`src/rtl/interpreter_pkg.sv`:
```
// Shared opcodes, error byte, FSM state type and argument-length helper for the UART command interpreter.
package interpreter_pkg;

  localparam logic [7:0] OP_RESET  = 8'h01;
  localparam logic [7:0] OP_STEP   = 8'h02;
  localparam logic [7:0] OP_RD_REG = 8'h03;
  localparam logic [7:0] OP_WR_REG = 8'h04;
  localparam logic [7:0] OP_RD_MEM = 8'h05;
  localparam logic [7:0] OP_WR_MEM = 8'h06;
  localparam logic [7:0] OP_RD_ALU = 8'h07;
  localparam logic [7:0] ERR_CODE  = 8'hEE;

  typedef enum logic [2:0] {IDLE, ARGS, EXEC, MEM_WAIT, PULSE, SEND} state_t;

  function automatic logic op_known(input logic [7:0] op);
    return (op >= OP_RESET) && (op <= OP_RD_ALU);
  endfunction

  function automatic logic [3:0] arg_bytes(input logic [7:0] op, input int db, input int ab);
    case (op)
      OP_STEP, OP_RD_REG: return 4'd1;
      OP_WR_REG:          return 4'(1 + db);
      OP_RD_MEM:          return 4'(ab);
      OP_WR_MEM:          return 4'(ab + db);
      default:            return 4'd0;
    endcase
  endfunction

endpackage

```
`src/rtl/reply_serializer.sv`:
```
// Reply shift register: loads one byte or a full data word and pushes it MSB first to the TX FIFO,
// one byte per cycle while tx_full=0; tx_data holds while the FIFO is full.
module reply_serializer #(
  parameter int DATA_WIDTH = 32
) (
  input  logic                  clk,
  input  logic                  reset,
  input  logic                  load,
  input  logic                  single,
  input  logic [7:0]            byte_in,
  input  logic [DATA_WIDTH-1:0] word_in,
  input  logic                  tx_full,
  output logic [7:0]            tx_data,
  output logic                  tx_write,
  output logic                  done
);

  localparam int DB = DATA_WIDTH / 8;

  logic [DATA_WIDTH-1:0] sh_q, sh_d, byte_aligned;
  logic [3:0]            cnt_q, cnt_d;

  // A single byte is left-justified so it leaves first like the top byte of a word.
  assign byte_aligned = DATA_WIDTH'(byte_in) << (DATA_WIDTH - 8);
  assign tx_data      = sh_q[DATA_WIDTH-1 -: 8];
  assign tx_write     = (cnt_q != 4'd0) && !tx_full;
  assign done         = tx_write && (cnt_q == 4'd1);

  always_comb begin
    sh_d  = sh_q;
    cnt_d = cnt_q;
    if (load) begin
      sh_d  = single ? byte_aligned : word_in;
      cnt_d = single ? 4'd1 : 4'(DB);
    end else if (tx_write) begin
      sh_d  = sh_q << 8;
      cnt_d = cnt_q - 4'd1;
    end
  end

  always_ff @(posedge clk) begin
    if (reset) begin
      sh_q  <= '0;
      cnt_q <= '0;
    end else begin
      sh_q  <= sh_d;
      cnt_q <= cnt_d;
    end
  end

endmodule

```
`src/rtl/command_interpreter.sv`:
```
// UART debug command interpreter: decodes opcode+argument bytes and drives core reset/step, registers and memory.
// Optional inter-byte timeout in ARGS is built only when CMD_TIMEOUT_EN is defined.
module command_interpreter
  import interpreter_pkg::*;
#(
  parameter int DATA_WIDTH     = 32,
  parameter int ADDR_WIDTH     = 32,
  parameter int REG_ADDR_WIDTH = 5,
  parameter int RESET_CYCLES   = 8,
  parameter int TIMEOUT_CYCLES = 25000000
) (
  input  logic                      clk,
  input  logic                      reset,
  input  logic                      rx_empty,
  input  logic [7:0]                rx_data,
  output logic                      rx_read,
  input  logic                      tx_full,
  output logic [7:0]                tx_data,
  output logic                      tx_write,
  output logic                      core_reset,
  output logic                      core_clk_en,
  output logic [REG_ADDR_WIDTH-1:0] reg_num,
  output logic [DATA_WIDTH-1:0]     reg_wdata,
  output logic                      reg_write,
  input  logic [DATA_WIDTH-1:0]     reg_rdata,
  input  logic [DATA_WIDTH-1:0]     alu_result,
  output logic [ADDR_WIDTH-1:0]     mem_addr,
  output logic [DATA_WIDTH-1:0]     mem_wdata,
  output logic                      mem_we,
  output logic                      mem_req,
  input  logic                      mem_ack,
  input  logic [DATA_WIDTH-1:0]     mem_rdata
);

  localparam int DB    = DATA_WIDTH / 8;
  localparam int AB    = ADDR_WIDTH / 8;
  localparam int ARG_W = ADDR_WIDTH + DATA_WIDTH;

  state_t                state_q, state_d;
  logic [7:0]            op_q, op_d;
  logic [ARG_W-1:0]      arg_q, arg_d;
  logic [3:0]            left_q, left_d;
  logic [31:0]           cnt_q, cnt_d;
  logic                  phase_q, phase_d;
  logic                  ser_load, ser_single, ser_done;
  logic [7:0]            ser_byte;
  logic [DATA_WIDTH-1:0] ser_word;
`ifdef CMD_TIMEOUT_EN
  logic [31:0]           to_q, to_d;
`endif

  // Argument fields are packed LSB-aligned in arrival order, so the last-received field sits lowest.
  assign reg_num     = (op_q == OP_WR_REG) ? arg_q[8*DB +: REG_ADDR_WIDTH] : arg_q[REG_ADDR_WIDTH-1:0];
  assign reg_wdata   = arg_q[DATA_WIDTH-1:0];
  assign mem_addr    = (op_q == OP_WR_MEM) ? arg_q[DATA_WIDTH +: ADDR_WIDTH] : arg_q[ADDR_WIDTH-1:0];
  assign mem_wdata   = arg_q[DATA_WIDTH-1:0];
  assign mem_req     = (state_q == MEM_WAIT);
  assign mem_we      = mem_req && (op_q == OP_WR_MEM);
  assign core_reset  = (state_q == PULSE) && (op_q == OP_RESET);
  assign core_clk_en = (state_q == PULSE) && (op_q == OP_STEP);

  always_comb begin
    state_d    = state_q;
    op_d       = op_q;
    arg_d      = arg_q;
    left_d     = left_q;
    cnt_d      = cnt_q;
    phase_d    = phase_q;
    rx_read    = 1'b0;
    reg_write  = 1'b0;
    ser_load   = 1'b0;
    ser_single = 1'b1;
    ser_byte   = op_q;
    ser_word   = '0;
`ifdef CMD_TIMEOUT_EN
    to_d       = to_q;
`endif
    case (state_q)
      IDLE: if (!rx_empty && !reset) begin
        rx_read = 1'b1;
        op_d    = rx_data;
        phase_d = 1'b0;
        left_d  = arg_bytes(rx_data, DB, AB);
`ifdef CMD_TIMEOUT_EN
        to_d    = '0;
`endif
        if (!op_known(rx_data)) begin
          ser_load = 1'b1;
          ser_byte = ERR_CODE;
          state_d  = SEND;
        end else if (arg_bytes(rx_data, DB, AB) == 4'd0) begin
          state_d = EXEC;
        end else begin
          state_d = ARGS;
        end
      end
      ARGS: if (!rx_empty && !reset) begin
        rx_read = 1'b1;
        arg_d   = {arg_q[ARG_W-9:0], rx_data};
        left_d  = left_q - 4'd1;
`ifdef CMD_TIMEOUT_EN
        to_d    = '0;
`endif
        if (left_q == 4'd1) state_d = EXEC;
      end
`ifdef CMD_TIMEOUT_EN
      else if (to_q == 32'(TIMEOUT_CYCLES - 1)) begin
        ser_load = 1'b1;
        ser_byte = ERR_CODE;
        state_d  = SEND;
      end else begin
        to_d = to_q + 32'd1;
      end
`endif
      EXEC: case (op_q)
        OP_RESET: begin
          cnt_d   = 32'(RESET_CYCLES);
          state_d = PULSE;
        end
        OP_STEP: if (arg_q[7:0] == 8'd0) begin
          ser_load = 1'b1;
          state_d  = SEND;
        end else begin
          cnt_d   = {24'd0, arg_q[7:0]};
          state_d = PULSE;
        end
        // reg_rdata follows reg_num by one cycle, so the capture waits a second EXEC cycle.
        OP_RD_REG: if (!phase_q) begin
          phase_d = 1'b1;
        end else begin
          ser_load   = 1'b1;
          ser_single = 1'b0;
          ser_word   = reg_rdata;
          state_d    = SEND;
        end
        OP_WR_REG: begin
          reg_write = 1'b1;
          ser_load  = 1'b1;
          state_d   = SEND;
        end
        OP_RD_MEM, OP_WR_MEM: state_d = MEM_WAIT;
        OP_RD_ALU: begin
          ser_load   = 1'b1;
          ser_single = 1'b0;
          ser_word   = alu_result;
          state_d    = SEND;
        end
        default: state_d = IDLE;
      endcase
      MEM_WAIT: if (mem_ack) begin
        ser_load = 1'b1;
        if (op_q == OP_RD_MEM) begin
          ser_single = 1'b0;
          ser_word   = mem_rdata;
        end
        state_d = SEND;
      end
      PULSE: if (cnt_q == 32'd1) begin
        ser_load = 1'b1;
        state_d  = SEND;
      end else begin
        cnt_d = cnt_q - 32'd1;
      end
      SEND: if (ser_done) state_d = IDLE;
      default: state_d = IDLE;
    endcase
  end

  always_ff @(posedge clk) begin
    if (reset) begin
      state_q <= IDLE;
      op_q    <= '0;
      arg_q   <= '0;
      left_q  <= '0;
      cnt_q   <= '0;
      phase_q <= 1'b0;
    end else begin
      state_q <= state_d;
      op_q    <= op_d;
      arg_q   <= arg_d;
      left_q  <= left_d;
      cnt_q   <= cnt_d;
      phase_q <= phase_d;
    end
  end

`ifdef CMD_TIMEOUT_EN
  always_ff @(posedge clk) begin
    if (reset) to_q <= '0;
    else       to_q <= to_d;
  end
`endif

  reply_serializer #(.DATA_WIDTH(DATA_WIDTH)) u_ser (
    .clk      (clk),
    .reset    (reset),
    .load     (ser_load),
    .single   (ser_single),
    .byte_in  (ser_byte),
    .word_in  (ser_word),
    .tx_full  (tx_full),
    .tx_data  (tx_data),
    .tx_write (tx_write),
    .done     (ser_done)
  );

endmodule
```
`config.mk`:
```
export PLATFORM = asap7
export DESIGN_NAME = command_interpreter
export DESIGN_NICKNAME = d
export VERILOG_FILES = /design/src/rtl/interpreter_pkg.sv /design/src/rtl/reply_serializer.sv /design/src/rtl/command_interpreter.sv
export SDC_FILE = /design/constraint.sdc
export NUM_CORES = 1
export LEC_CHECK = 0
export ABC_CLOCK_PERIOD_IN_PS = 875
export BUFFER_PORTS_ARGS = -buffer_cell BUFx2_ASAP7_75t_R
export CORE_ASPECT_RATIO = 0.5
export CORE_MARGIN = 1
export CORE_UTILIZATION = 35
export CORNER = TC
export CTS_CLUSTER_DIAMETER = 15
export DETAILED_ROUTE_END_ITERATION = 6
export HOLD_SLACK_MARGIN = 10.0
export PLACE_DENSITY = 0.56
export SYNTH_ARGS = -nofsm -noshare
export SYNTH_HDL_FRONTEND = slang
export SYNTH_HIERARCHICAL = 1
export SYNTH_MINIMUM_KEEP_SIZE = 0
export SYNTH_SLANG_ARGS = --single-unit
```
`constraint.sdc`:
```
# times in ps, capacitances in fF
create_clock -name clk -period 875 [get_ports clk]
set_input_delay 87.5 -clock clk [delete_from_list [all_inputs] [get_ports clk]]
set_output_delay 87.5 -clock clk [all_outputs]
set_load 5 [all_outputs]
```
; After elaboration in Yosys (flattened, before gate mapping)
; Index checks and enable logic that the tools add are counted.
[totals]
latch_bits = 0
elab_cells = 131
out_inout_bits = 116
rom_bits = 0
input_bits = 109
mem_bits_rw = 0
memories = 0
regBits = 148
[classes]
mul = 0
n_reduce_logical = 28
shift = 0
n_mux = 59
div = 0
bitwise_logic = 0
n_lt_le_gt_ge = 2
addsub = 3
n_eq_ne = 31
[ops]
columns = op, count
row1 = 2-to-1 mux 32 bit, 9
row2 = one-hot mux 32 bit (2 select lines), 4
row3 = "== test 8 x 3 -> 1 bit, second input constant", 7
row4 = "== test 32 x 1 -> 1 bit, second input constant", 1
row5 = "== test 8 x 2 -> 1 bit, second input constant", 4
row6 = "subtractor 32 x 1 -> 32 bit, second input constant", 1
row7 = 2-to-1 mux 4 bit, 7
row8 = 2-to-1 mux 3 bit, 9
row9 = 2-to-1 mux 8 bit, 3
row10 = one-hot mux 3 bit (6 select lines), 1
row11 = 2-to-1 mux 1 bit, 16
row12 = one-hot mux 4 bit (4 select lines), 1
row13 = one-hot mux 3 bit (5 select lines), 1
row14 = "inequality test 2 bit, second input constant", 6
row15 = "inequality test 3 bit, second input constant", 3
row16 = "== test 4 x 1 -> 1 bit, second input constant", 2
row17 = "== test 8 x 1 -> 1 bit, second input constant", 1
row18 = ">= comparator 8 x 1 -> 1 bit, second input constant", 1
row19 = "less-or-equal comparator 8 x 3 -> 1 bit, second input constant", 1
row20 = zero test 8 bit, 1
row21 = one-hot mux 4 bit (2 select lines), 1
row22 = nonzero test 2 bit, 4
row23 = OR reduction 2 bit, 4
row24 = "subtractor 4 x 1 -> 4 bit, second input constant", 2
row25 = other kinds (18), 33

; Longest topological paths before layout
; Gate-level depths: netlist (run 1).
[depth]
word_depth = 11
depth_mapped = 12
mapped_depth_nobuf = 10

; Cells and area by module
; Netlist (run 1), hierarchy kept.
[by_module_without_submodules]
columns = module, instances, cells_each, area_each_um2
row1 = command_interpreter, 1, 866, 102.979
row2 = reply_serializer, 1, 231, 27.746

; Least setup slack after synthesis (run 1)
; No wires, ideal clock.
[synth_path]
path_kind = flip-flop to flip-flop
start = reg state_q[1]
end = reg u_ser.sh_q[10]
required_ps = 854.8
synth_period_minus_slack_ps = 423.2
stages_incl_launch_ff = 13
setup_slack_ps = 451.8
arrival_time_ps = 403.1
path_cell_list = DFFHQNx1 BUFx3 INVx1 AND3x1 BUFx2 AND4x1 INVx1 AO21x1 INVx1 AND2x2 BUFx2 AO221x1 AND3x2
[synth_via]
elab_chain_cells = 4
[synth_rtl]
columns = element, line_no
row1 = "start, declared", command_interpreter.sv:39  ; state_t state_q, state_d;
row2 = "start signal, assigned", command_interpreter.sv:178  ; state_q <= state_d;
row3 = == test 3 x 2 -> 1 bit, --
row4 = net mem_req, command_interpreter.sv:30  ; output logic mem_req,
row5 = one-hot mux 1 bit (2 select lines), command_interpreter.sv:78  ; case (state_q)
row6 = net ser_single, command_interpreter.sv:45  ; logic ser_load, ser_single, ser_done;
row7 = 2-to-1 mux 32 bit, reply_serializer.sv:33  ; sh_d = single ? byte_aligned : word_in;
row8 = 2-to-1 mux 32 bit, reply_serializer.sv:32  ; if (load) begin
row9 = "end signal, assigned", reply_serializer.sv:43  ; sh_q <= '0;
row10 = "end signal, assigned", reply_serializer.sv:46  ; sh_q <= sh_d;
row11 = "end, declared", reply_serializer.sv:20  ; logic [DATA_WIDTH-1:0] sh_q, sh_d, byte_aligned;
; The timed path passes the listed nets, and every way through them passes these cells.
; A chain may end at the register's enable or synchronous reset.

; Worst setup path in the final report (run 1)
[layout_path]
start = reg op_q[1]
end = reg u_ser.sh_q[13]
[layout_rtl]
columns = element, line_no
row1 = "start, declared", command_interpreter.sv:40  ; logic [7:0] op_q, op_d;
row2 = "start signal, assigned", command_interpreter.sv:179  ; op_q <= op_d;
row3 = == test 8 x 3 -> 1 bit, command_interpreter.sv:115  ; EXEC: case (op_q)
row4 = OR reduction 2 bit (no line), --
row5 = one-hot mux 1 bit (3 select lines) (*), command_interpreter.sv:115
row6 = one-hot mux 1 bit (4 select lines) (*), command_interpreter.sv:78
row7 = net ser_load, command_interpreter.sv:45
row8 = 2-to-1 mux 32 bit / nonzero test 2 bit (equally long branches), --
; The timed path passes the listed nets; every way through them passes the cells marked *.

==> qor.csv, run 1 <==
metric,value,unit
fin_skew,8.04,ps
detail_route.first_pass.iterations,4,
die_y,15.7,microns
postSynthRegisterBits,148,
wirelength,3510,microns
numCtsBuffers,17,
drcViolationCount,0,
core_area,368,sq um
irDropWorstVdd,0.00235,V
post_synth_main_area_contributors,"DFFHQNx1_ASAP7_75t_R, BUFx2_ASAP7_75t_R, NAND2x1_ASAP7_75t_R, OA211x2_ASAP7_75t_R, OA21x2_ASAP7_75t_R",
postRouteAntennaNets,0,
initial_core_util,35.5,%
synth-seq-area-share,33.0,%
port-buffer-count,224,
post_cts_hold_buffer_count,0,
io_pins,225,
grt_max_degree,81,
crit-reg2reg-launch,op_q[1]$_SDFFE_PP0P_,
cts-htree-levels,4,
worstSkewPairLatency,80,ps
initialDrtViolationCount,260,
cts-resized-gates,0,
status,"complete, no violations",
power_leakage,147,nW
gr-total-overflow,0,
pre_cts_slack,197,ps
path_class,reg -> reg,
m4_wirelength,261,microns
numClockSinks,148,
die_w,29.3,microns
syn-mean-instance-area,0.119,sq um
viasPerCell,7.96,
max_clock_freq,1460,MHz
hp-start,rx_data[7],
worst_r2r_path_cells,10,
totalNegativeSetupSlack,0,ps
finalHoldViolCount,0,
buffers_from_clock_root_to_sink_at_most,2,
fillCellCount,1901,
synth.yosys.warnings,33,
post-cts-setup-buffers,0,
final_critical_path_setup_slack,191,ps
worstMarginPinSlew,282,ps
post_layout_instance_count_excluding_filler_cells,1333,
cts.clk_slew.worst_paths,14,ps
route.detailed.wl_per_inst,2.63,microns
grt_usage,9.02,%
critical_path_required,939,ps
hold-path-cell-count,2,
setup.worst_path.end_class,register,
post_synth_num_cell_types,38,
placed_cells,1301,
die_area,459,sq um
power-per-cell-area,7900,nW/um^2
r2r_slack,191,ps
setup.worst_path.start_class,register,
postSynth.topFlopCell,DFFHQNx1_ASAP7_75t_R,
layout_worst_path_cycle_share,78.1,%
final.min_clock_period,684,ps
tritoncts_clock_tree,done,
finalSetupViolCount,0,
share_of_cells_above_drive_strength_1,41.6,%
routedLengthm2,1330,microns
num_antenna_cells,0,
netlist_instances,1097,
rsz0062_at_grt,false,
slew_headroom,11.8,%
finish.net_count,1303,
hold_path_class,in -> reg,
m3_length,1680,microns
most-common-layout-cells,"BUFx2_ASAP7_75t_R, DFFHQNx1_ASAP7_75t_R, INVx1_ASAP7_75t_R, NAND2x1_ASAP7_75t_R, OA21x2_ASAP7_75t_R",
async_flop_share,0,%
detailed_place_hpwl,2540,microns
syn_to_final_growth,12.9,%
post_synth_instance_area,131,sq um
cp_max_fo,41,
finalMaxSlewViolations,0,
first_global_vias,9845,
synth.top_cell.area_share,33.0,%
mappedNetlistNets,1206,
holdPathEnd,op_q[7]$_SDFFE_PP0P_,
cts_root_buffer,BUFx8_ASAP7_75t_R,
crit-reg2reg-capture,u_ser/sh_q[13]$_SDFFE_PP0P_,
num_rows,50,
routabilityCongestion,0.556,
routed-via-count,10600,
grt_pass1_wl,5260,microns
cp_data_arrival_time,748,ps
mostFrequentLayoutCell,BUFx2_ASAP7_75t_R,
synth_top_cell_by_area,DFFHQNx1_ASAP7_75t_R,
timing.max_cap.violations,0,
logic make-up after synthesis:
logic type                Yosys count  share of synthesized area (%)
DFF                               148                           33.0
buffers and inverters             266                           12.7
xor gates and xnor gates            6                          0.736
AOI/OAI and AO/OA                 367                           31.6
and+or+nand+nor                   310                           22.0
cells in the mapped netlist, drive strengths merged (10+ instances only):
library cell and n:
AO221 18, AND4 36, NOR2 19, INV 114
OR3 18, OAI21 10, AO22 32, OA211 76
AOI21 19, DFFHQN 148, AND2 45, NAND2 113
AO21 70, AND3 60, OA21 83, AO32 44
BUF 152
sequential cells by signal, summed over array words and instances, names as in the netlist:
signal       count
arg_q           64
cnt_q           32
left_q           4
op_q             8
phase_q          1
state_q          3
u_ser/cnt_q      4
u_ser/sh_q      32
worst max-delay path: stages (launching register included):
cell and delay [ps]:
DFFHQNx1_ASAP7_75t_R 71, NOR2x1_ASAP7_75t_R 87, NAND2x1_ASAP7_75t_R 51, NOR2x1_ASAP7_75t_R 82
OR4x1_ASAP7_75t_R 60, AO221x1_ASAP7_75t_R 65, INVx1_ASAP7_75t_R 20, BUFx3_ASAP7_75t_R 39
OA21x2_ASAP7_75t_R 97, AO221x1_ASAP7_75t_R 47, AND3x2_ASAP7_75t_R 28
per-stage QoR:
step	hold slack (ps)	power (mW)	area, sq um	util, %
detailed placement	64.4	0.905	140	37.9
floorplan	60.8	0.857	131	-
global route	31.8	1.20	148	40.1
CTS	32.7	1.17	148	40.1
finish	35.7	1.17	148	40.1
global placement	63.2	0.901	140	37.9
worst max path at each step:
stage	cells after the start	slack, ps	start	to
CTS	10	197	op_q[1]$_SDFFE_PP0P_	u_ser/sh_q[13]$_SDFFE_PP0P_
finish	10	191	op_q[1]$_SDFFE_PP0P_	u_ser/sh_q[13]$_SDFFE_PP0P_
global placement	10	211	op_q[1]$_SDFFE_PP0P_	u_ser/sh_q[13]$_SDFFE_PP0P_
detailed placement	10	197	op_q[1]$_SDFFE_PP0P_	u_ser/sh_q[13]$_SDFFE_PP0P_
global route	10	164	op_q[1]$_SDFFE_PP0P_	u_ser/sh_q[9]$_SDFFE_PP0P_
floorplan	12	452	state_q[1]$_SDFFE_PP0P_	u_ser/sh_q[10]$_SDFFE_PP0P_
final cells by class:
type | count | area, sq um | area share [%]
multi-input combinational | 683 | 71.0 | 48.1
sequential | 148 | 43.2 | 29.2
timing repair buffer | 230 | 16.9 | 11.4
clock buffer | 23 | 6.50 | 4.41
inverter | 114 | 5.00 | 3.39
tap | 126 | 3.67 | 2.49
clock inverter | 9 | 1.39 | 0.939
layer usage:
metal / track usage [%] / vias to the layer above / share of wire, %
M7: 0 / - / 0
M6: 0 / 0 / 0
M1: - / 4033 / -
M2: 19.3 / 5739 / 38
M5: 3.44 / 0 / 6.9
M3: 18.1 / 616 / 48
M4: 3.13 / 219 / 7.4
report_power, final:
part,internal (mW),total (mW),switching (mW)
logic,0.257,0.562,0.305
registers,0.291,0.341,0.0495
clock network,0.163,0.263,0.100
total,0.711,1.17,0.454
No activity file was read; power rests on OpenSTA's default activity.
==> run 2, diff against run 1 <==
Settings changed: ABC_AREA set to 1, ABC_CLOCK_PERIOD_IN_PS 875 to 580, PLACE_DENSITY 0.56 to 0.57.
Clock period 875 ps to 580 ps, I/O delays scaled along.
==> qor.csv, run 2 <==
metric,value,unit
status,"complete, no violations",
timing.critical_path.cells,NAND2x1 -> NOR2x1 -> AND3x1 -> BUFx6f -> NOR2x1 -> AO21x1 -> BUFx2,
finalSetupViolCount,0,
largest-register,arg_q,
worstSkewPairLatency,81,ps
routed-via-count,11400,
slowest_stage,DFFHQNx1_ASAP7_75t_R,
die_w,31.6,microns
worstMarginPinSlew,240,ps
max_clock_freq,1970,MHz
core_area,431,sq um
tritoncts_clock_tree,done,
final_core_util,39.8,%
cts.clk_slew.worst_paths,14,ps
slew_headroom,25.2,%
timing.max_cap.violations,0,
detail_route.first_pass.iterations,4,
post_synth_instance_area,154,sq um
detailed_place_hpwl,2690,microns
numCtsBuffers,17,
post_synth_num_cell_types,38,
fin_skew,8.08,ps
async_flop_share,0,%
irDropWorstVdd,0.00484,V
initialDrtViolationCount,190,
synth-seq-area-share,28.1,%
io_pins,225,
cp_data_arrival_time,450,ps
synth_adder_area_share,0,%
fin_worst_hold_slack,16.5,ps
power-per-cell-area,11000,nW/um^2
crit_family,simple AND/OR/NAND/NOR gates,
buffers_from_clock_root_to_sink_at_most,2,
cp_max_fo,64,
setup.worst_path.end_class,output pin,
num_rows,54,
postSynthRegisterBits,148,
path_class,reg -> out,
timing.critical_path.buf_inv,2,
synth.top_cell.area_share,28.1,%
m4_wirelength,230,microns
share_of_cells_above_drive_strength_1,31.9,%
wirelength,3570,microns
power_leakage,169,nW
postSynth.topFlopCell,DFFHQNx1_ASAP7_75t_R,
route.detailed.wl_per_inst,2.22,microns
postRouteAntennaNets,0,
synth-compound-area-share,29.6,%
cts_root_buffer,BUFx8_ASAP7_75t_R,
m3_length,1790,microns
routabilityCongestion,0.564,
grt.busiest_layer,M2,
finish.net_count,1568,
grt_usage,8.09,%
synth-xor-area-share,0.313,%
numClockSinks,148,
critical-path-max-stage-delay,64,ps
netlist_instances,1347,
rsz0062_at_grt,false,
die_area,532,sq um
viasPerCell,7.09,
yosys-top-cells-count,"INVx1_ASAP7_75t_R, NAND2x1_ASAP7_75t_R, DFFHQNx1_ASAP7_75t_R",
finalMaxSlewViolations,0,
layout.cell_area.non_filler,172,sq um
post-synth-top-count-cell,INVx1_ASAP7_75t_R,
cts-resized-gates,0,
layout_worst_path_cycle_share,87.6,%
initial_core_util,35.6,%
grt_pass1_wl,5540,microns
final_critical_path_setup_slack,72.0,ps
layout_top_registers,"arg_q x64, cnt_q x32, u_ser/sh_q x32",
totalNegativeSetupSlack,0,ps
most-common-layout-cells,"BUFx2_ASAP7_75t_R, INVx1_ASAP7_75t_R, NAND2x1_ASAP7_75t_R",
globalRoutem3Util,17.2,%
grt_max_degree,67,
post_synth_and_or_nand_nor_area_fraction,28.3,%
synth.yosys.warnings,33,
num_antenna_cells,0,
post_synth_main_area_contributors,"DFFHQNx1_ASAP7_75t_R, NAND2x1_ASAP7_75t_R, NOR2x1_ASAP7_75t_R, OA21x2_ASAP7_75t_R, AOI21x1_ASAP7_75t_R",
critical_path_required,522,ps
r2r_slack,82,ps
drcViolationCount,0,
synth_top_cell_by_area,DFFHQNx1_ASAP7_75t_R,
final.min_clock_period,508,ps
finalHoldViolCount,0,
syn_to_final_growth,11.9,%
grt_util_m2,17.6,%
mostFrequentLayoutCell,BUFx2_ASAP7_75t_R,
die_y,16.8,microns
gr-usage-m4,2.01,%
mappedNetlistNets,1456,
routedLengthm2,1410,microns
setup.worst_path.start_class,register,
gr-total-overflow,0,
dpl_cell_area,163,sq um
hold_path_class,in -> reg,
path_common_cell,NOR2x1_ASAP7_75t_R,
synth_comb_area_leader,compound AO/OA/AOI/OAI gates,
cts-htree-levels,4,
first_global_vias,11000,
port-buffer-count,224,
pre_cts_slack,98.5,ps
syn-mean-instance-area,0.114,sq um
largest_register_ff_count,64,
-- run 2: cell types whose count changed after synthesis, moves of 34 or more --
cell                 delta
AO21x1_ASAP7_75t_R     +47
AO32x1_ASAP7_75t_R     -36
AOI21x1_ASAP7_75t_R    +69
INVx1_ASAP7_75t_R      +55
NAND2x1_ASAP7_75t_R    +36
NAND3x1_ASAP7_75t_R    +42
NOR2x1_ASAP7_75t_R    +127
OA211x2_ASAP7_75t_R    -74
OA21x2_ASAP7_75t_R     +34
OAI21x1_ASAP7_75t_R    +34
-- run 2: cell type report --
| cell class | count | area, sq um |
|---|---|---|
| clock buffers | 19 | 5.95 |
| clock inverters | 13 | 2.70 |
| fillers | 2218 | 260 |
| inverters | 183 | 8.33 |
| multi-input cells | 863 | 89.5 |
| flip-flops and latches | 148 | 43.2 |
| well taps | 136 | 3.97 |
| repair buffers | 246 | 18.3 |
-- run 2: path summary, 6_finish.rpt --
check	startpoint	to	cells past startpoint
worst max register to register	op_q[7]$_SDFFE_PP0P_	u_ser/sh_q[20]$_SDFFE_PP0P_	12
worst min-delay path	rx_data[2]	arg_q[2]$_SDFFE_PP0P_	2
worst max-delay path	op_q[7]$_SDFFE_PP0P_	mem_addr[10]	7
worst min register to register	arg_q[51]$_SDFFE_PP0P_	arg_q[59]$_SDFFE_PP0P_	2
-- run 2: where the power goes --
part           switching [mW]  leakage, nW  internal [mW]  total, mW
clock                   0.172         11.9          0.239      0.411
combinational           0.644          125          0.365       1.01
sequential             0.0642         32.6          0.402      0.466
-- run 2: cells by family (layout without fill, tap and decap cells) --
logic type,count (synthesis),in the layout
buffers and inverters,336,461
XOR/XNOR,3,3
AND/OR/NAND/NOR,438,438
AO/OA/AOI/OAI,422,422
flip-flops,148,148
-- run 2: repair_timing --
item                                   CTS  global route
hold buffers                             8             0
endpoints found under the hold margin   13             0
setup buffers                            0             0
-- run 2: metrics by stage --
step / power [mW] / std cells
after detailed placement: 1.49 / 1568
after global routing: 1.96 / 1608
after floorplan: 1.40 / 1347
after global placement: 1.48 / 1568
final: 1.89 / 1608
after CTS: 1.90 / 1608
-- run 2: worst register-to-register path: cells and delay by family, from the launching register on --
kind	cells	stage delay (ps)
AO/OA/AOI/OAI	3	122
buffers and inverters	3	125
flip-flops	1	64
AND/OR/NAND/NOR	6	166
-- run 2: metal layers --
layer | part of all wire [%] | vias up
M3 | 50 | 524
M2 | 39 | 6171
M5 | 4.0 | 0
M1 | - | 4530
M7 | 0 | -
M4 | 6.4 | 172
M6 | 0 | 0
==> run 3, diff against run 2 <==
Settings changed: CORE_UTILIZATION 35 to 52, PLACE_DENSITY 0.57 to 0.78.
==> qor.csv, run 3 (synthesized netlist as in run 2, its figures left out) <==
metric,value,unit
grt_pass1_wl,5190,microns
worst_r2r_path_cells,12,
die_w,26.3,microns
worstSetupStartpoint,op_q[5]$_SDFFE_PP0P_,
power_leakage,168,nW
die_y,14.2,microns
finalMaxSlewViolations,0,
critical-path-max-stage-delay,67,ps
route.detailed.wl_per_inst,2.10,microns
cts-resized-gates,0,
pre_cts_slack,98.4,ps
m3_length,1580,microns
power-per-cell-area,10900,nW/um^2
gr-total-overflow,0,
worst_setup_path_endpoint,u_ser/sh_q[19]$_SDFFE_PP0P_,
m4_wirelength,338,microns
grt_usage,10.7,%
layout_worst_path_cycle_share,85.4,%
die_area,372,sq um
routedLengthm2,1240,microns
maxUsedRoutingLayer,M5,
io_pins,225,
post_cts_hold_buffer_count,7,
largest-register,arg_q,
worstSkewPairLatency,82,ps
viasPerCell,7.35,
cts-htree-levels,4,
first_global_vias,10900,
final.min_clock_period,495,ps
cts.clk_slew.worst_paths,14,ps
post-cts-setup-buffers,0,
setup.worst_path.end_class,register,
setup.worst_path.start_class,register,
r2r_slack,85,ps
syn_to_final_growth,10.7,%
final_core_util,59.1,%
num_rows,44,
finalSetupViolCount,0,
path_common_cell,NAND2x1_ASAP7_75t_R,
hold_path_class,in -> reg,
multiInputGateArea,89.5,sq um
cp_data_arrival_time,555,ps
finish.net_count,1567,
path_class,reg -> reg,
mostFrequentLayoutCell,BUFx2_ASAP7_75t_R,
fin_skew,8.68,ps
placed_cells,1520,
finalHoldViolCount,0,
wirelength,3270,microns
routed-via-count,11500,
initialDrtViolationCount,261,
rsz0062_at_grt,false,
core_area,288,sq um
routabilityCongestion,0.570,
detail_route.first_pass.iterations,4,
tritoncts_clock_tree,done,
max_clock_freq,2020,MHz
numCtsBuffers,17,
cp_max_fo,25,
layout_top_registers,"arg_q x64, cnt_q x32, u_ser/sh_q x32",
worstMarginPinSlew,221,ps
detailed_place_hpwl,2440,microns
slowest_stage,AO22x1_ASAP7_75t_R,
critical_path_required,640,ps
numClockSinks,148,
initial_core_util,53.3,%
crit-reg2reg-capture,u_ser/sh_q[19]$_SDFFE_PP0P_,
fillCellCount,1447,
num_antenna_cells,0,
cts_root_buffer,BUFx8_ASAP7_75t_R,
postRouteAntennaNets,0,
buffers_from_clock_root_to_sink_at_most,2,
dpl_cell_area,161,sq um
final_critical_path_setup_slack,84.8,ps
most-common-layout-cells,"BUFx2_ASAP7_75t_R, INVx1_ASAP7_75t_R, NAND2x1_ASAP7_75t_R",
status,"complete, no violations",
timing.max_cap.violations,0,
sequential_cell_area,43.2,sq um
crit-reg2reg-launch,op_q[5]$_SDFFE_PP0P_,
post_layout_instance_count_excluding_filler_cells,1559,
share_of_cells_above_drive_strength_1,31.9,%
timing.critical_path.cells,NAND2x1 -> NOR2x1 -> INVx1 -> OR3x1 -> OR3x1 -> AO22x1 -> INVx4 -> NAND2x1 -> INVx2 -> AO21x1 -> NAND2x1 -> AOI21x1,
irDropWorstVdd,0.00401,V
grt_max_degree,67,
port-buffer-count,224,
layout.cell_area.non_filler,170,sq um
totalNegativeSetupSlack,0,ps
largest_register_ff_count,64,
drcViolationCount,0,
slew_headroom,31.0,%
-- run 3: cell types whose count changed in the layout (fill, tap and decap cells not counted) --
cell	previous run	this run
INVx6_ASAP7_75t_R	4	3
INVx8_ASAP7_75t_R	3	1
CKINVDCx10_ASAP7_75t_R	2	0
INVx3_ASAP7_75t_R	1	3
BUFx6f_ASAP7_75t_R	2	3
CKINVDCx6p67_ASAP7_75t_R	1	4
BUFx2_ASAP7_75t_R	231	230
INVx5_ASAP7_75t_R	2	3
BUFx24_ASAP7_75t_R	1	0
BUFx10_ASAP7_75t_R	1	0
BUFx4f_ASAP7_75t_R	0	1
BUFx3_ASAP7_75t_R	13	12
-- run 3: area by class of cell --
cell class                 instances  area share, %
clock buffer                      18           3.19
clock inverter                    14           1.70
inverter                         183           4.89
multi-input combinational        863           52.6
sequential                       148           25.4
tap                               88           1.51
timing repair buffer             245           10.7
-- run 3: worst min-delay path by stage --
stage,start,endpoint,cells after the start
2_1_floorplan,cnt_q[22]$_SDFFE_PP0P_,cnt_q[22]$_SDFFE_PP0P_,3
3_3_place_gp,cnt_q[22]$_SDFFE_PP0P_,cnt_q[22]$_SDFFE_PP0P_,3
3_5_place_dp,cnt_q[22]$_SDFFE_PP0P_,cnt_q[22]$_SDFFE_PP0P_,3
4_1_cts,rx_data[2],arg_q[2]$_SDFFE_PP0P_,2
5_1_grt,rx_data[2],arg_q[2]$_SDFFE_PP0P_,2
6_report,rx_data[2],arg_q[2]$_SDFFE_PP0P_,2
-- run 3: where the power goes --
part	switching (mW)	internal, mW
Combinational	0.646	0.365
Clock	0.164	0.216
Sequential	0.0645	0.402
-- run 3: critical path, delay by kind of cell (launching register included) --
kind                   cells  cell delay (ps)
DFF                        1               64
and+or+nand+nor            6              165
AOI/OAI and AO/OA          3              114
buffers and inverters      3              124
-- run 3: metrics by stage --
step | power (mW) | hold slack [ps]
after global routing | 1.92 | 13.3
after detailed placement | 1.48 | 67.2
after CTS | 1.86 | 13.3
after floorplan | 1.40 | 64.5
after global placement | 1.47 | 66.0
final | 1.86 | 16.8
-- run 3: metal layers --
metal	vias up	track usage, %
M1	4528	-
M2	6084	23.5
M3	699	21.8
M4	147	3.38
M5	0	3.23
M6	0	0
M7	-	0
